### config.mk
export PLATFORM = asap7
export DESIGN_NAME = bn254_host_link
export DESIGN_NICKNAME = d
export VERILOG_FILES = /design/src/rtl/bn254_host_link.sv
export SDC_FILE = /design/constraint.sdc
export NUM_CORES = 1
export LEC_CHECK = 0
export BUFFER_PORTS_ARGS = -buffer_cell BUFx4_ASAP7_75t_R
export CAP_MARGIN = 0
export CORE_MARGIN = 2
export CORE_UTILIZATION = 30
export CORNER = BC
export CTS_CLUSTER_DIAMETER = 15
export DETAILED_ROUTE_END_ITERATION = 8
export SYNTH_ARGS = -nofsm -noshare
export SYNTH_HDL_FRONTEND = slang
export SYNTH_SLANG_ARGS = --single-unit
### constraint.sdc
# times in ps, capacitances in fF
create_clock -name clk -period 370 [get_ports clk]
set_clock_uncertainty 20 [all_clocks]
set_input_delay 74 -clock clk [delete_from_list [all_inputs] [get_ports clk]]
set_output_delay 74 -clock clk [all_outputs]
set_load 5 [all_outputs]
### src/rtl/bn254_host_link.sv
// Host-side sequencer for the BN254 core: streams words into core BRAM, starts
// the core, waits for it to finish, then streams results back out via a small FIFO.
module bn254_host_link #(
   parameter int DATA_W   = 436,
   parameter int ADDR_W   = 10,
   parameter int RD_LAT   = 2,
   parameter int START_TO = 64
) (
   input  logic              clk,
   input  logic              rst,
   input  logic              cmd_valid,
   output logic              cmd_ready,
   input  logic [3:0]        cmd_func,
   input  logic [ADDR_W-1:0] cmd_ld_base,
   input  logic [ADDR_W-1:0] cmd_ld_len,
   input  logic [ADDR_W-1:0] cmd_st_base,
   input  logic [ADDR_W-1:0] cmd_st_len,
   input  logic              s_valid,
   output logic              s_ready,
   input  logic [DATA_W-1:0] s_data,
   output logic              m_valid,
   input  logic              m_ready,
   output logic [DATA_W-1:0] m_data,
   output logic              done,
   output logic              err,
   output logic              core_run,
   output logic [3:0]        core_n_func,
   output logic              core_extin_en,
   output logic [ADDR_W-1:0] core_extin_addr,
   output logic [DATA_W-1:0] core_extin_data,
   output logic [ADDR_W-1:0] core_extout_addr,
   input  logic [DATA_W-1:0] core_extout_data,
   input  logic              core_busy
);

   localparam int DEPTH = RD_LAT + 2;
   localparam int CW    = $clog2(DEPTH + 1);
   localparam int PW    = (DEPTH > 1) ? $clog2(DEPTH) : 1;
   localparam int TW    = $clog2(START_TO + 1);

   typedef enum logic [2:0] {
      IDLE, LOAD, START, WAIT_HI, WAIT_LO, UNLOAD, DRAIN
   } state_t;

   state_t            state_q, state_d;
   logic [3:0]        func_q, func_d;
   logic [ADDR_W-1:0] ld_base_q, ld_base_d, ld_len_q, ld_len_d;
   logic [ADDR_W-1:0] st_base_q, st_base_d, st_len_q, st_len_d;
   logic [ADDR_W-1:0] ld_cnt_q, ld_cnt_d, st_cnt_q, st_cnt_d;
   logic [TW-1:0]     timer_q, timer_d;
   logic              err_q, err_d;
   logic [RD_LAT-1:0] vld_q, vld_d;
   logic [CW-1:0]     inflight_q, inflight_d, count_q, count_d;
   logic [PW-1:0]     wr_ptr_q, wr_ptr_d, rd_ptr_q, rd_ptr_d;
   logic [DATA_W-1:0] fifo_mem [DEPTH];

   logic          issue, capture, pop, can_issue;
   logic [CW:0]   credit_used;

   always_comb begin
      state_d       = state_q;
      func_d        = func_q;
      ld_base_d     = ld_base_q;
      ld_len_d      = ld_len_q;
      st_base_d     = st_base_q;
      st_len_d      = st_len_q;
      ld_cnt_d      = ld_cnt_q;
      st_cnt_d      = st_cnt_q;
      timer_d       = timer_q;
      err_d         = err_q;
      cmd_ready     = 1'b0;
      s_ready       = 1'b0;
      core_run      = 1'b0;
      core_extin_en = 1'b0;
      done          = 1'b0;
      issue         = 1'b0;
      case (state_q)
         IDLE: begin
            cmd_ready = 1'b1;
            if (cmd_valid) begin
               func_d    = cmd_func;
               ld_base_d = cmd_ld_base;
               ld_len_d  = cmd_ld_len;
               st_base_d = cmd_st_base;
               st_len_d  = cmd_st_len;
               ld_cnt_d  = '0;
               st_cnt_d  = '0;
               err_d     = 1'b0;
               state_d   = (cmd_ld_len == '0) ? START : LOAD;
            end
         end
         LOAD: begin
            s_ready = 1'b1;
            if (s_valid) begin
               core_extin_en = 1'b1;
               ld_cnt_d      = ld_cnt_q + ADDR_W'(1);
               if (ld_cnt_q == ld_len_q - ADDR_W'(1)) state_d = START;
            end
         end
         START: begin
            core_run = 1'b1;
            timer_d  = '0;
            state_d  = WAIT_HI;
         end
         WAIT_HI: begin
            if (core_busy) begin
               state_d = WAIT_LO;
            end else if (timer_q == TW'(START_TO - 1)) begin
               err_d   = 1'b1;
               done    = 1'b1;
               state_d = IDLE;
            end else begin
               timer_d = timer_q + TW'(1);
            end
         end
         WAIT_LO: begin
            if (!core_busy) begin
               if (st_len_q == '0) begin
                  done    = 1'b1;
                  state_d = IDLE;
               end else begin
                  state_d = UNLOAD;
               end
            end
         end
         UNLOAD: begin
            // A read is only issued when a FIFO slot is guaranteed for its data.
            if (can_issue) begin
               issue    = 1'b1;
               st_cnt_d = st_cnt_q + ADDR_W'(1);
               if (st_cnt_q == st_len_q - ADDR_W'(1)) state_d = DRAIN;
            end
         end
         DRAIN: begin
            if (inflight_q == '0 && count_q == '0) begin
               done    = 1'b1;
               state_d = IDLE;
            end
         end
         default: state_d = IDLE;
      endcase
   end

   always_comb begin
      capture     = vld_q[RD_LAT-1];
      pop         = (count_q != '0) && m_ready;
      credit_used = {1'b0, count_q} + {1'b0, inflight_q};
      can_issue   = credit_used < (CW+1)'(DEPTH);
      vld_d       = RD_LAT'({vld_q, issue});
      inflight_d  = inflight_q + CW'(issue) - CW'(capture);
      count_d     = count_q + CW'(capture) - CW'(pop);
      wr_ptr_d    = wr_ptr_q;
      rd_ptr_d    = rd_ptr_q;
      if (capture) wr_ptr_d = (wr_ptr_q == PW'(DEPTH - 1)) ? '0 : wr_ptr_q + PW'(1);
      if (pop)     rd_ptr_d = (rd_ptr_q == PW'(DEPTH - 1)) ? '0 : rd_ptr_q + PW'(1);
   end

   always_ff @(posedge clk or posedge rst) begin
      if (rst) begin
         state_q    <= IDLE;
         func_q     <= '0;
         ld_base_q  <= '0;
         ld_len_q   <= '0;
         st_base_q  <= '0;
         st_len_q   <= '0;
         ld_cnt_q   <= '0;
         st_cnt_q   <= '0;
         timer_q    <= '0;
         err_q      <= 1'b0;
         vld_q      <= '0;
         inflight_q <= '0;
         count_q    <= '0;
         wr_ptr_q   <= '0;
         rd_ptr_q   <= '0;
      end else begin
         state_q    <= state_d;
         func_q     <= func_d;
         ld_base_q  <= ld_base_d;
         ld_len_q   <= ld_len_d;
         st_base_q  <= st_base_d;
         st_len_q   <= st_len_d;
         ld_cnt_q   <= ld_cnt_d;
         st_cnt_q   <= st_cnt_d;
         timer_q    <= timer_d;
         err_q      <= err_d;
         vld_q      <= vld_d;
         inflight_q <= inflight_d;
         count_q    <= count_d;
         wr_ptr_q   <= wr_ptr_d;
         rd_ptr_q   <= rd_ptr_d;
      end
   end

   // FIFO storage carries no reset; occupancy alone decides validity.
   always_ff @(posedge clk) begin
      if (capture) fifo_mem[wr_ptr_q] <= core_extout_data;
   end

   assign m_valid          = (count_q != '0);
   assign m_data           = fifo_mem[rd_ptr_q];
   assign err              = err_q;
   assign core_n_func      = func_q;
   assign core_extin_addr  = ld_base_q + ld_cnt_q;
   assign core_extin_data  = s_data;
   assign core_extout_addr = st_base_q + st_cnt_q;

endmodule

==> results of run 1 <==
[area by class of cell]
class                   instances  area, um2
fillers                     17590       2417
repair inverters                1    0.05832
clock buffers                 158      53.98
well taps                     707      20.62
flip-flops and latches       1831      541.5
multi-input cells            6079      572.2
clock inverters                24      3.703
inverters                     492      21.86
tie cells                      87      3.805
repair buffers               3977      398.4
[timing repair]
action / 4_1_cts / 5_1_grt
pin swaps: 131 / 162
setup buffers: 122 / 75
cloned: 122 / 44
endpoints found under the hold margin: 1900 / 139
hold buffers: 2193 / 122
resized for setup: 1231 / 506
setup endpoints to repair: 455 / 454
[power groups by stage]
stage	combinational (uW)	sequential, uW	clock [uW]
after CTS	25900	15800	7290
after detailed placement	20800	16100	0
after global routing	28000	16000	7490
after floorplan	15800	15800	0
final	27000	15800	7230
after global placement	20700	16000	0
[cells by family after synthesis]
logic type / count (synthesis)
compound gates: 3185
xor+xnor: 62
fa+ha+maj: 22
buf+inv: 1642
flops: 1831
other cells: 1
simple gates: 2810
[state kept, by name, indices dropped and copies added, names as in the netlist]
register and cells:
ld_cnt_q 10, core_n_func 4, state_q 3, rd_ptr_q 2, wr_ptr_q 2, timer_q 7
inflight_q 3, vld_q 2, st_cnt_q 10, ld_len_q 10, ld_base_q 10, fifo_mem 1744
st_len_q 10, err 1, count_q 3, st_base_q 10
[synth_stat cells (4+ instances only)]
cell         number
OR4x1            12
AND4x1            5
AO21x1         2201
OA211x2         443
XNOR2x2          35
INVx1           492
NOR2x1         1760
BUFx2          1140
DFFHQNx1       1744
FAx1              6
BUFx3             5
OR5x1             4
OAI21x1         452
AOI21x1           8
XOR2x2           25
OR2x2           456
MAJx2            16
OA21x2           59
OA22x2            5
DFFASRHQNx1      87
AND2x2           15
NAND2x1         497
OR3x1            21
AND3x1           31
[stage by stage]
stage | worst slack [ps] | utilization, % | setup TNS [ps]
after floorplan | 4.982 | - | 0
after global placement | 3.082 | 32.16 | 0
after detailed placement | 8.604 | 32.16 | 0
after CTS | -116.9 | 39.30 | -29443
after global routing | -100.6 | 40.08 | -29981
final | -84.91 | 40.08 | -19585
[metal layers]
metal | vias up | share of wire [%] | track usage, %
M7 | - | 0.0053 | 0
M6 | 28 | 2.1 | 1.924
M5 | 554 | 3.1 | 1.554
M4 | 1210 | 14 | 3.624
M3 | 5956 | 44 | 17.38
M2 | 52690 | 37 | 21.61
M1 | 36810 | - | -
[final timing paths]
check | start | endpoint | slack (ps) | depth (start not counted)
hold / removal | core_extout_data[383] | fifo_mem[0][383]$_DFFE_PP_ | 9 | 4
max in group asynchronous | rst | ld_base_q[4]$_DFFE_PP0P_ | 221 | 8
setup reg to reg | vld_q[1]$_DFF_PP0_ | fifo_mem[2][118]$_DFFE_PP_ | 38 | 7
setup / recovery | ld_cnt_q[1]$_DFFE_PP0P_ | core_extin_addr[8] | -85 | 11
hold reg to reg | vld_q[0]$_DFF_PP0_ | vld_q[1]$_DFF_PP0_ | 12 | 1
min in group asynchronous | rst | st_base_q[5]$_DFFE_PP0P_ | 35 | 7
[tightest hold or removal path, cell delays in order]
cell and delay (ps):
BUFx2 10, BUFx4 18, BUFx2 16, AO21x1 16
==> metrics.md, run 1 <==
| Metric | Value |
|---|---|
| Fraction of synthesized cell area taken by the top area cell type | `41.85%` |
| RSZ-0062 raised after global routing | `true` |
| Placed standard-cell area | `1297 um2` |
| Final hold slack | `8.551 ps` |
| Maximum capacitance violations | `0` |
| Inserted Clock Buffers | `104` |
| WL/cell | `2.819 um` |
| Total congestion overflow | `0` |
| Sequential area share after synthesis | `44.57%` |
| Routed wire length on M3 | `around 17 mm` |
| Failing checks | `setup timing` |
| Kind of start point of the critical path | `flop` |
| Root cell of the clock tree | `BUFx16f` |
| Commonest register cell after synthesis | `DFFHQNx1` |
| P_leak | `1.108 uW` |
| Die area | `4575 um2` |
| Critical Path Slowest Stage Cell | `DFFASRHQNx1` |
| Basic-gate share of the synthesized area counting and, or, nand and nor cells | `20.33%` |
| TritonCTS clock tree | `built` |
| Mean cell area of the mapped netlist | `approximately 0.13 um2` |
| Buffers on Ports | `952` |
| Gr usage total | `a little under a tenth` |
| Synthesis-to-finish area growth | `33.01%` |
| Std-Cell Rows | `around 240` |
| Vias | `97250` |
| Via-per-instance ratio | `7.281` |
| Chip Height | `between 60 and 70 um` |
| Worst-Margin Slew | `173.5 ps` |
| Commonest cells after routing, fill and taps aside | `BUFx2 (2327), AO21x1 (2055), NOR2x1 (1760), DFFHQNx1 (1744), BUFx4 (619)` |
| Layout Cell Area excl Fill | `about 1600 um2` |
| Clk network pwr share | `14.4%` |
| Maximum VDD drop | `roughly 0.014 V` |
| Largest net degree at the start of global routing | `79` |
| Final Cycle Share | `122.9%` |
| Upper clock frequency limit | `2198 MHz` |
| Final #Nets | `between 10000 and 15000` |
| Compound-Gate Fraction of Synth Area | `25.30%` |
| Fraction of layout instances using a drive strength above 1 | `42.79%` |
| Final wirelength | `around 38 mm` |
| Required time of the critical path | `276 ps` |
| Delay contributed by the slowest stage of the critical path | `~48 ps` |
| Top cells by area in the synthesized netlist | `DFFHQNx1 (42%), AO21x1 (16%), NOR2x1 (13%)` |
| Dominant cell type by area after synthesis | `DFFHQNx1` |
| Fraction of power spent switching nets | `34.67%` |
| Top-level I/O count | `roughly 1800` |
| Total count of max-transition violations in the final report | `0` |
| Fraction of the mapped netlist area in adder cells | `0.2736%` |
| Post-synthesis xor/xnor area fraction | `0.8207%` |
| Flops & latches, synth | `around 1800` |
| Setup slack of the critical path after layout | `-84.91 ps` |
| Family with the most delay on the worst path | `adder cells` |
| DP HPWL | `24.40 mm` |
| H-tree Lvls | `3` |
| Maximum clock path buffer count | `4` |
| NetSw | `17350 uW` |
| Starting DRC count in detailed routing | `1817` |
| Most frequent standard cell in the layout excluding fill and tap cells | `BUFx2` |
| Critical Path Most Common Cell | `MAJx2` |
| Internal power summed over all cells | `32690 uW` |
| Critical path data arrival time | `roughly 360 ps` |
| Path class of the lowest-slack min-delay path | `in2reg` |
| Routed M2 length | `~14 mm` |
| Via count of the first global-routing pass | `slightly below 90000` |
| Register share of total power | `31.6%` |
| Final count of negative-setup-slack endpoints | `452` |
| Number of optimization iterations in the first detailed-route pass | `4` |
| Initial core utilization | `a little under a third` |
| Clock transition at the register clock pins on the worst setup and hold paths after CTS | `17 ps` |
| Total instance count after detailed placement | `roughly 11000` |
| Share of synthesized flip-flops with an asynchronous set or reset | `roughly 4.8%` |
| Netlist Area Pre-Place | `1215 um2` |
| ANT cells | `0` |
| Post-detailed-route count of antenna-violating nets | `0` |
| Cell variety after synth | `42` |
| Clk Latency, worst-skew pair | `103 ps` |
| Critical-path cell list | `OA22x2 > AO21x1 > MAJx2 > INVx2 > FAx1 > MAJx2 > MAJx2 > MAJx2 > MAJx2 > XNOR2x2 > BUFx6f` |
| Run status | `finished with violations` |
| Worst relative slew slack | `between 40% and 50%` |
| Peak fanout along the critical path | `2` |
| Areal power density over the cells | `30960 nW/um2` |
| Critical path buffers and inverters | `2` |
| Tmin final | `454.9 ps` |
| Sum of internal, switching and leakage power | `approximately 50000 uW` |
| Kind of end point of the critical path | `output port` |
| Total clock sinks | `1831` |
| Remaining design rule violation count | `0` |
| Gp weighted congestion | `0.5718` |
| Type of the setup path with the least slack | `reg2out` |
| Wire length of the first global-routing pass | `53.36 mm` |
| Number of instances in the synthesized netlist | `9553` |
| Wire length on M4 | `5.107 mm` |
| Fin. Hold Viols | `0` |
| Horizontal extent of the die | `67.64 um` |
| Share of power burned in combinational logic | `53.9%` |
| Warnings, synthesis | `1` |
| Core area | `4033 um2` |
| Final Non-Filler Cells | `about 13000` |
| Combinational family with the most area after synthesis | `compound AO/OA/AOI/OAI gates` |
(Power assumes the default switching activity.)
==> run 2, diff against run 1 <==
--- a/config.mk
+++ b/config.mk
@@ -5,8 +5,8 @@
 export SDC_FILE = /design/constraint.sdc
 export NUM_CORES = 1
 export LEC_CHECK = 0
+export ABC_AREA = 1
 export BUFFER_PORTS_ARGS = -buffer_cell BUFx4_ASAP7_75t_R
-export CAP_MARGIN = 0
 export CORE_MARGIN = 2
 export CORE_UTILIZATION = 30
 export CORNER = BC
==> metrics.md, run 2 <==
| Metric | Value |
|---|---|
| Run status | `finished with violations` |
| Failing checks | `setup timing` |
| WL/cell | `approximately 2.8 um` |
| Sum of internal, switching and leakage power | `around 37000 uW` |
| Std-Cell Rows | `231` |
| Total congestion overflow | `0` |
| Starting DRC count in detailed routing | `1712` |
| Type of the setup path with the least slack | `reg2out` |
| Total count of max-transition violations in the final report | `0` |
| Clk Latency, worst-skew pair | `roughly 100 ps` |
| Final Cycle Share | `117.4%` |
| P_leak | `1.000 uW` |
| Worst-Margin Slew | `215.5 ps` |
| Commonest register cell after synthesis | `DFFHQNx1` |
| Total instance count after detailed placement | `between 10000 and 15000` |
| Most common cell in the netlist | `AO21x1` |
| Tmin final | `434.5 ps` |
| Crit Reg-Reg Endpoint | `fifo_mem[3][198]$_DFFE_PP_` |
| Worst slack at placement | `between 20 and 30 ps` |
| Flip-flop count of the largest register, all copies and words added | `roughly 1700` |
| Final count of negative-setup-slack endpoints | `448` |
| RSZ-0062 raised after global routing | `true` |
| Commonest cells in the synthesized netlist | `AO21x1 (3130), DFFHQNx1 (1744), NOR2x1 (1381), BUFx2 (1128), NAND2x1 (920)` |
| Clock transition at the register clock pins on the worst setup and hold paths after CTS | `approximately 14 ps` |
| Final #Nets | `12810` |
| Critical Path Slowest Stage Cell | `DFFASRHQNx1` |
| Top cells by area in the synthesized netlist | `DFFHQNx1 (43%), AO21x1 (23%), NOR2x1 (10%)` |
| Setup slack of the critical path after layout | `-64.53 ps` |
| Inserted Clock Buffers | `105` |
| Most frequent standard cell in the layout excluding fill and tap cells | `AO21x1` |
| Kind of start point of the critical path | `flop` |
| Via count of the first global-routing pass | `between 80000 and 90000` |
| Remaining design rule violation count | `0` |
| Netlist Area Pre-Place | `1183 um2` |
| Dominant cell type by area after synthesis | `DFFHQNx1` |
| Worst hold path endpoint | `fifo_mem[1][115]$_DFFE_PP_` |
| Number of instances in the synthesized netlist | `9197` |
| Maximum clock path buffer count | `4` |
| Root cell of the clock tree | `BUFx16f` |
| Core area | `3910 um2` |
| Family with the most delay on the worst path | `buffers and inverters` |
| Buffers on Ports | `952` |
| Fraction of layout instances using a drive strength above 1 | `36.76%` |
| Gr usage total | `8.968%` |
| Kind of end point of the critical path | `output port` |
| Warnings, synthesis | `1` |
| Fillers | `17070` |
| Gp weighted congestion | `0.5730` |
| H-tree Lvls | `3` |
| Routed wire length on M3 | `16.61 mm` |
| Critical-path cell list | `BUFx6f > BUFx12f > AO21x1 > AO21x1 > NAND2x1 > BUFx4` |
| Fin. Hold Viols | `0` |
| Multi-input gate area | `553.4 um2` |
| Wire length of the first global-routing pass | `roughly 50 mm` |
| Routed M2 length | `13.12 mm` |
| Flops & latches, synth | `1831` |
| Cell count of the worst reg-to-reg path | `6` |
| Path class of the lowest-slack min-delay path | `in2reg` |
| Critical Path Most Common Cell | `AO21x1` |
| Via-per-instance ratio | `7.415` |
| Cell variety after synth | `43` |
| Setup tns final | `-18211 ps` |
| Horizontal extent of the die | `roughly 67 um` |
| Wire length on M4 | `around 4.2 mm` |
| Startpoint of the tightest hold check path | `core_extout_data[115]` |
| Areal power density over the cells | `24400 nW/um2` |
| Final Non-Filler Cells | `12660` |
| Top-level I/O count | `1825` |
| Upper clock frequency limit | `2301 MHz` |
| Largest net degree at the start of global routing | `86` |
| Post-detailed-route count of antenna-violating nets | `0` |
| Chip Height | `approximately 67 um` |
| Sequential standard cell area | `541.5 um2` |
| Sequential area share after synthesis | `45.79%` |
| Share of synthesized flip-flops with an asynchronous set or reset | `under 10%` |
| Required time of the critical path | `276 ps` |
| Fraction of synthesized cell area taken by the top area cell type | `43.00%` |
| Final wirelength | `35.90 mm` |
| Total clock sinks | `1831` |
| Mean cell area of the mapped netlist | `0.1286 um2` |
| Critical path data arrival time | `about 340 ps` |
| DP HPWL | `24.24 mm` |
| ANT cells | `0` |
| Crit. path cell count | `6` |
| Number of optimization iterations in the first detailed-route pass | `4` |
| Synthesis-to-finish area growth | `27.77%` |
| Maximum VDD drop | `~0.0079 V` |
| Die area | `4460 um2` |
| Vias | `93880` |
| Commonest cells after routing, fill and taps aside | `AO21x1 (3128), BUFx2 (2261), DFFHQNx1 (1744), NOR2x1 (1381), NAND2x1 (919)` |
| Biggest register | `fifo_mem` |
| Critical path buffers and inverters | `3` |
| Peak fanout along the critical path | `53` |
| Worst-case register-to-register setup slack | `38 ps` |
| Delay contributed by the slowest stage of the critical path | `46 ps` |
| Initial core utilization | `30.24%` |
| Maximum capacitance violations | `0` |
| Hold depth | `4` |
| TritonCTS clock tree | `built` |
| Worst relative slew slack | `32.67%` |
| Startpoint of the lowest-slack register-to-register path | `vld_q[1]$_DFF_PP0_` |
run 2: cell count changes after synthesis, moves of 12 or more:
cell	delta
AO21x1	+929
OR2x2	-456
OA211x2	-439
OAI21x1	-427
NAND2x1	+423
INVx1	-395
OA21x2	+391
NOR2x1	-379
XNOR2x2	-32
XOR2x2	+30
OR3x1	-21
MAJx2	-15
BUFx2	-12
run 2: power by group:
part | internal [uW] | switching, uW | total, uW
Sequential | 9870 | 1010 | 10900
Combinational | 9110 | 9230 | 18300
Clock | 4700 | 2940 | 7640
Total | 23700 | 13200 | 36900
run 2: per-stage QoR:
step	instance area [um2]	util, %	hold WS (ps)
2_1_floorplan	1186	-	10.83
3_3_place_gp	1258	32.17	11.05
3_5_place_dp	1258	32.17	11.53
4_1_cts	1479	37.83	-38.72
5_1_grt	1511	38.64	0.03157
6_report	1511	38.64	8.256
run 2: worst max-delay path by stage:
stage	startpoint	end	slack [ps]
after floorplan	ld_cnt_q[0]$_DFFE_PP0P_	core_extin_addr[8]	57
after global placement	rd_ptr_q[0]$_DFFE_PP0P_	m_data[211]	27
after detailed placement	rd_ptr_q[0]$_DFFE_PP0P_	m_data[211]	26
after CTS	ld_base_q[0]$_DFFE_PP0P_	core_extin_addr[8]	-70
after global routing	rd_ptr_q[1]$_DFFE_PP0P_	m_data[314]	-78
final	rd_ptr_q[1]$_DFFE_PP0P_	m_data[242]	-65
run 2: layout make-up:
cell class / instances / share of cell area [%]
Clock buffer: 154 / 3.758
Clock inverter: 38 / 0.4371
Inverter: 105 / 0.3329
Multi-Input combinational cell: 6124 / 36.62
Sequential cell: 1831 / 35.84
Tap cell: 695 / 1.341
Tie cell: 87 / 0.2518
Timing Repair Buffer: 3626 / 21.41
Timing Repair inverter: 1 / 0.007719
run 2: kinds of logic (layout without fill, tap and decap cells):
group | Yosys count | after routing | share of synthesized area, %
compound gates | 3640 | 3640 | 27.65
simple gates | 2417 | 2417 | 18.20
flops | 1831 | 1831 | 45.79
buf+inv | 1241 | 3924 | 7.429
xor+xnor | 60 | 60 | 0.8162
fa+ha+maj | 7 | 7 | 0.1147
other cells | 1 | 87 | 0.003699
run 2: tightest hold or removal path, stage by stage:
cell and delay [ps]:
BUFx2 12, BUFx4 17, BUFx2 15, AO21x1 15
run 2: metal layers:
layer / track usage [%] / vias up / share of wire (%)
M1: - / 35440 / -
M6: 1.343 / 36 / 1.4
M5: 2.156 / 426 / 4.1
M3: 17.60 / 5796 / 46
M7: 0 / - / 0.0084
M2: 19.92 / 50750 / 37
M4: 3.336 / 1430 / 12
run 2: what timing repair did:
| item | CTS | global route |
|---|---|---|
| gates cloned | 3 | 27 |
| setup buffers | 26 | 44 |
| resized for setup | 124 | 318 |
| hold endpoints to repair | 1885 | 229 |
| hold buffers | 2069 | 183 |
| pin swaps | 63 | 134 |
| endpoints found under the setup margin | 452 | 451 |
==> run 3, diff against run 2 <==
--- a/config.mk
+++ b/config.mk
@@ -12,6 +12,7 @@
 export CORNER = BC
 export CTS_CLUSTER_DIAMETER = 15
 export DETAILED_ROUTE_END_ITERATION = 8
+export SKIP_CTS_REPAIR_TIMING = 1
 export SYNTH_ARGS = -nofsm -noshare
 export SYNTH_HDL_FRONTEND = slang
 export SYNTH_SLANG_ARGS = --single-unit
==> metrics.md, run 3 (synthesis results as in run 2) <==
| Metric | Value |
|---|---|
| Run status | `finished with violations` |
| Failing checks | `setup timing` |
| Type of the setup path with the least slack | `reg2out` |
| Final wirelength | `35.73 mm` |
| Remaining design rule violation count | `0` |
| Peak fanout along the critical path | `67` |
| Final #Nets | `12410` |
| Gr usage total | `8.560%` |
| Buffers on Ports | `952` |
| NetSw | `roughly 13000 uW` |
| Clk Latency, worst-skew pair | `99 ps` |
| Startpoint of the lowest-slack register-to-register path | `vld_q[1]$_DFF_PP0_` |
| Final hold slack | `6.126 ps` |
| Kind of end point of the critical path | `output port` |
| Internal power summed over all cells | `23750 uW` |
| TritonCTS clock tree | `built` |
| Inserted Clock Buffers | `~110` |
| Chip Height | `about 67 um` |
| H-tree Lvls | `3` |
| Maximum clock path buffer count | `4` |
| Tmin final | `roughly 450 ps` |
| Via-per-instance ratio | `7.503` |
| Total count of max-transition violations in the final report | `0` |
| Upper clock frequency limit | `2242 MHz` |
| Kind of start point of the critical path | `flop` |
| Wire length on M4 | `4.236 mm` |
| Std-Cell Rows | `231` |
| Routed wire length on M3 | `between 15 and 20 mm` |
| Critical path data arrival time | `approximately 350 ps` |
| Worst hold path endpoint | `fifo_mem[1][58]$_DFFE_PP_` |
| Wire length of the first global-routing pass | `roughly 48 mm` |
| Commonest cells after routing, fill and taps aside | `AO21x1 (3126), BUFx2 (1822), DFFHQNx1 (1744), NOR2x1 (1381), NAND2x1 (919)` |
| Clock transition at the register clock pins on the worst setup and hold paths after CTS | `16 ps` |
| Post-detailed-route count of antenna-violating nets | `0` |
| Worst relative slew slack | `a little over a third` |
| RSZ-0062 raised after global routing | `true` |
| Maximum capacitance violations | `0` |
| P_leak | `0.9852 uW` |
| Routed M2 length | `between 10 and 15 mm` |
| ANT cells | `0` |
| Worst-Margin Slew | `between 200 and 250 ps` |
| Required time of the critical path | `276 ps` |
| Final Non-Filler Cells | `12260` |
| Fin util | `a little under two fifths` |
| Maximum VDD drop | `slightly above 0.008 V` |
| Final count of negative-setup-slack endpoints | `between 400 and 500` |
| Startpoint of the tightest hold check path | `core_extout_data[58]` |
| Final Cycle Share | `120.5%` |
| Synthesis-to-finish area growth | `25.52%` |
| Most frequent standard cell in the layout excluding fill and tap cells | `AO21x1` |
| Total congestion overflow | `0` |
| Fin. Hold Viols | `0` |
| Root cell of the clock tree | `BUFx16f` |
| Fraction of layout instances using a drive strength above 1 | `34.57%` |
| DP HPWL | `24.24 mm` |
| Fraction of power spent switching nets | `a little over a third` |
| Core area | `3910 um2` |
| Share of power burned in combinational logic | `49.8%` |
| Starting DRC count in detailed routing | `1670` |
| Flip-flop count of the largest register, all copies and words added | `between 1500 and 2000` |
| Hold depth | `4` |
| Gp weighted congestion | `0.5730` |
| Largest net degree at the start of global routing | `86` |
| Cell count of the worst reg-to-reg path | `8` |
| Biggest register | `fifo_mem` |
| Clk network pwr share | `20.7%` |
| Areal power density over the cells | `between 20000 and 25000 nW/um2` |
| Die area | `4460 um2` |
| Via count of the first global-routing pass | `73180` |
| Path class of the lowest-slack min-delay path | `in2reg` |
| Top-level I/O count | `1825` |
| Initial core utilization | `30.24%` |
| Horizontal extent of the die | `66.79 um` |
| Register share of total power | `between 20% and 30%` |
| WL/cell | `2.915 um` |
| Number of optimization iterations in the first detailed-route pass | `4` |
| Total clock sinks | `1831` |
| Vias | `91970` |
| Total instance count after detailed placement | `10120` |
| Setup slack of the critical path after layout | `-75.95 ps` |
| Crit Reg-Reg Endpoint | `fifo_mem[2][195]$_DFFE_PP_` |
| Worst slack at placement | `25.54 ps` |
| Worst-case register-to-register setup slack | `around 45 ps` |
-- run 3: how the worst max path moves through the flow --
stage	startpoint	endpoint	slack [ps]
after floorplan	ld_cnt_q[0]$_DFFE_PP0P_	core_extin_addr[8]	57
after global placement	rd_ptr_q[0]$_DFFE_PP0P_	m_data[211]	27
after detailed placement	rd_ptr_q[0]$_DFFE_PP0P_	m_data[211]	26
after CTS	rd_ptr_q[0]$_DFFE_PP0P_	m_data[211]	-93
after global routing	rd_ptr_q[0]$_DFFE_PP0P_	m_data[244]	-79
final	rd_ptr_q[0]$_DFFE_PP0P_	m_data[50]	-76
-- run 3: area by class of cell --
class                           count  area [um2]
Timing Repair Buffer             3223       297.0
Clock buffer                      154       56.79
Inverter                          105       4.972
Multi-Input combinational cell   6124       553.4
Sequential cell                  1831       541.5
Tie cell                           87       3.805
Fill cell                       17150        2426
Clock inverter                     38       6.605
Tap cell                          695       20.27
-- run 3: metal layers --
layer  vias to the layer above  track usage (%)  share of wire, %
M2                       49920            18.74                37
M6                          42            1.335               1.4
M4                        1361            4.073                12
M1                       34630                -                 -
M3                        5580            15.56                46
M7                           -                0             0.014
M5                         428            3.088               4.2
-- run 3: worst max-delay path: stages, from the launching register on --
cell	delay, ps
DFFASRHQNx1	49
BUFx12	25
BUFx6f	15
BUFx6f	27
AO21x1	37
AO21x1	17
NAND2x1	12
BUFx4	24
-- run 3: per-stage QoR --
step | power (uW) | area [um2] | TNS [ps]
after floorplan | 22890 | 1186 | 0
after global placement | 27270 | 1258 | 0
after detailed placement | 27330 | 1258 | 0
after CTS | 34840 | 1321 | -32345
after global routing | 37960 | 1484 | -28205
final | 36930 | 1484 | -19265
-- run 3: power by group through the flow --
stage               logic (uW)  registers [uW]  clock network (uW)
floorplan                11900           11000                   0
global placement         16100           11100                   0
detailed placement       16200           11100                   0
CTS                      16200           10900                7710
global route             19100           10900                7920
finish                   18400           10900                7640
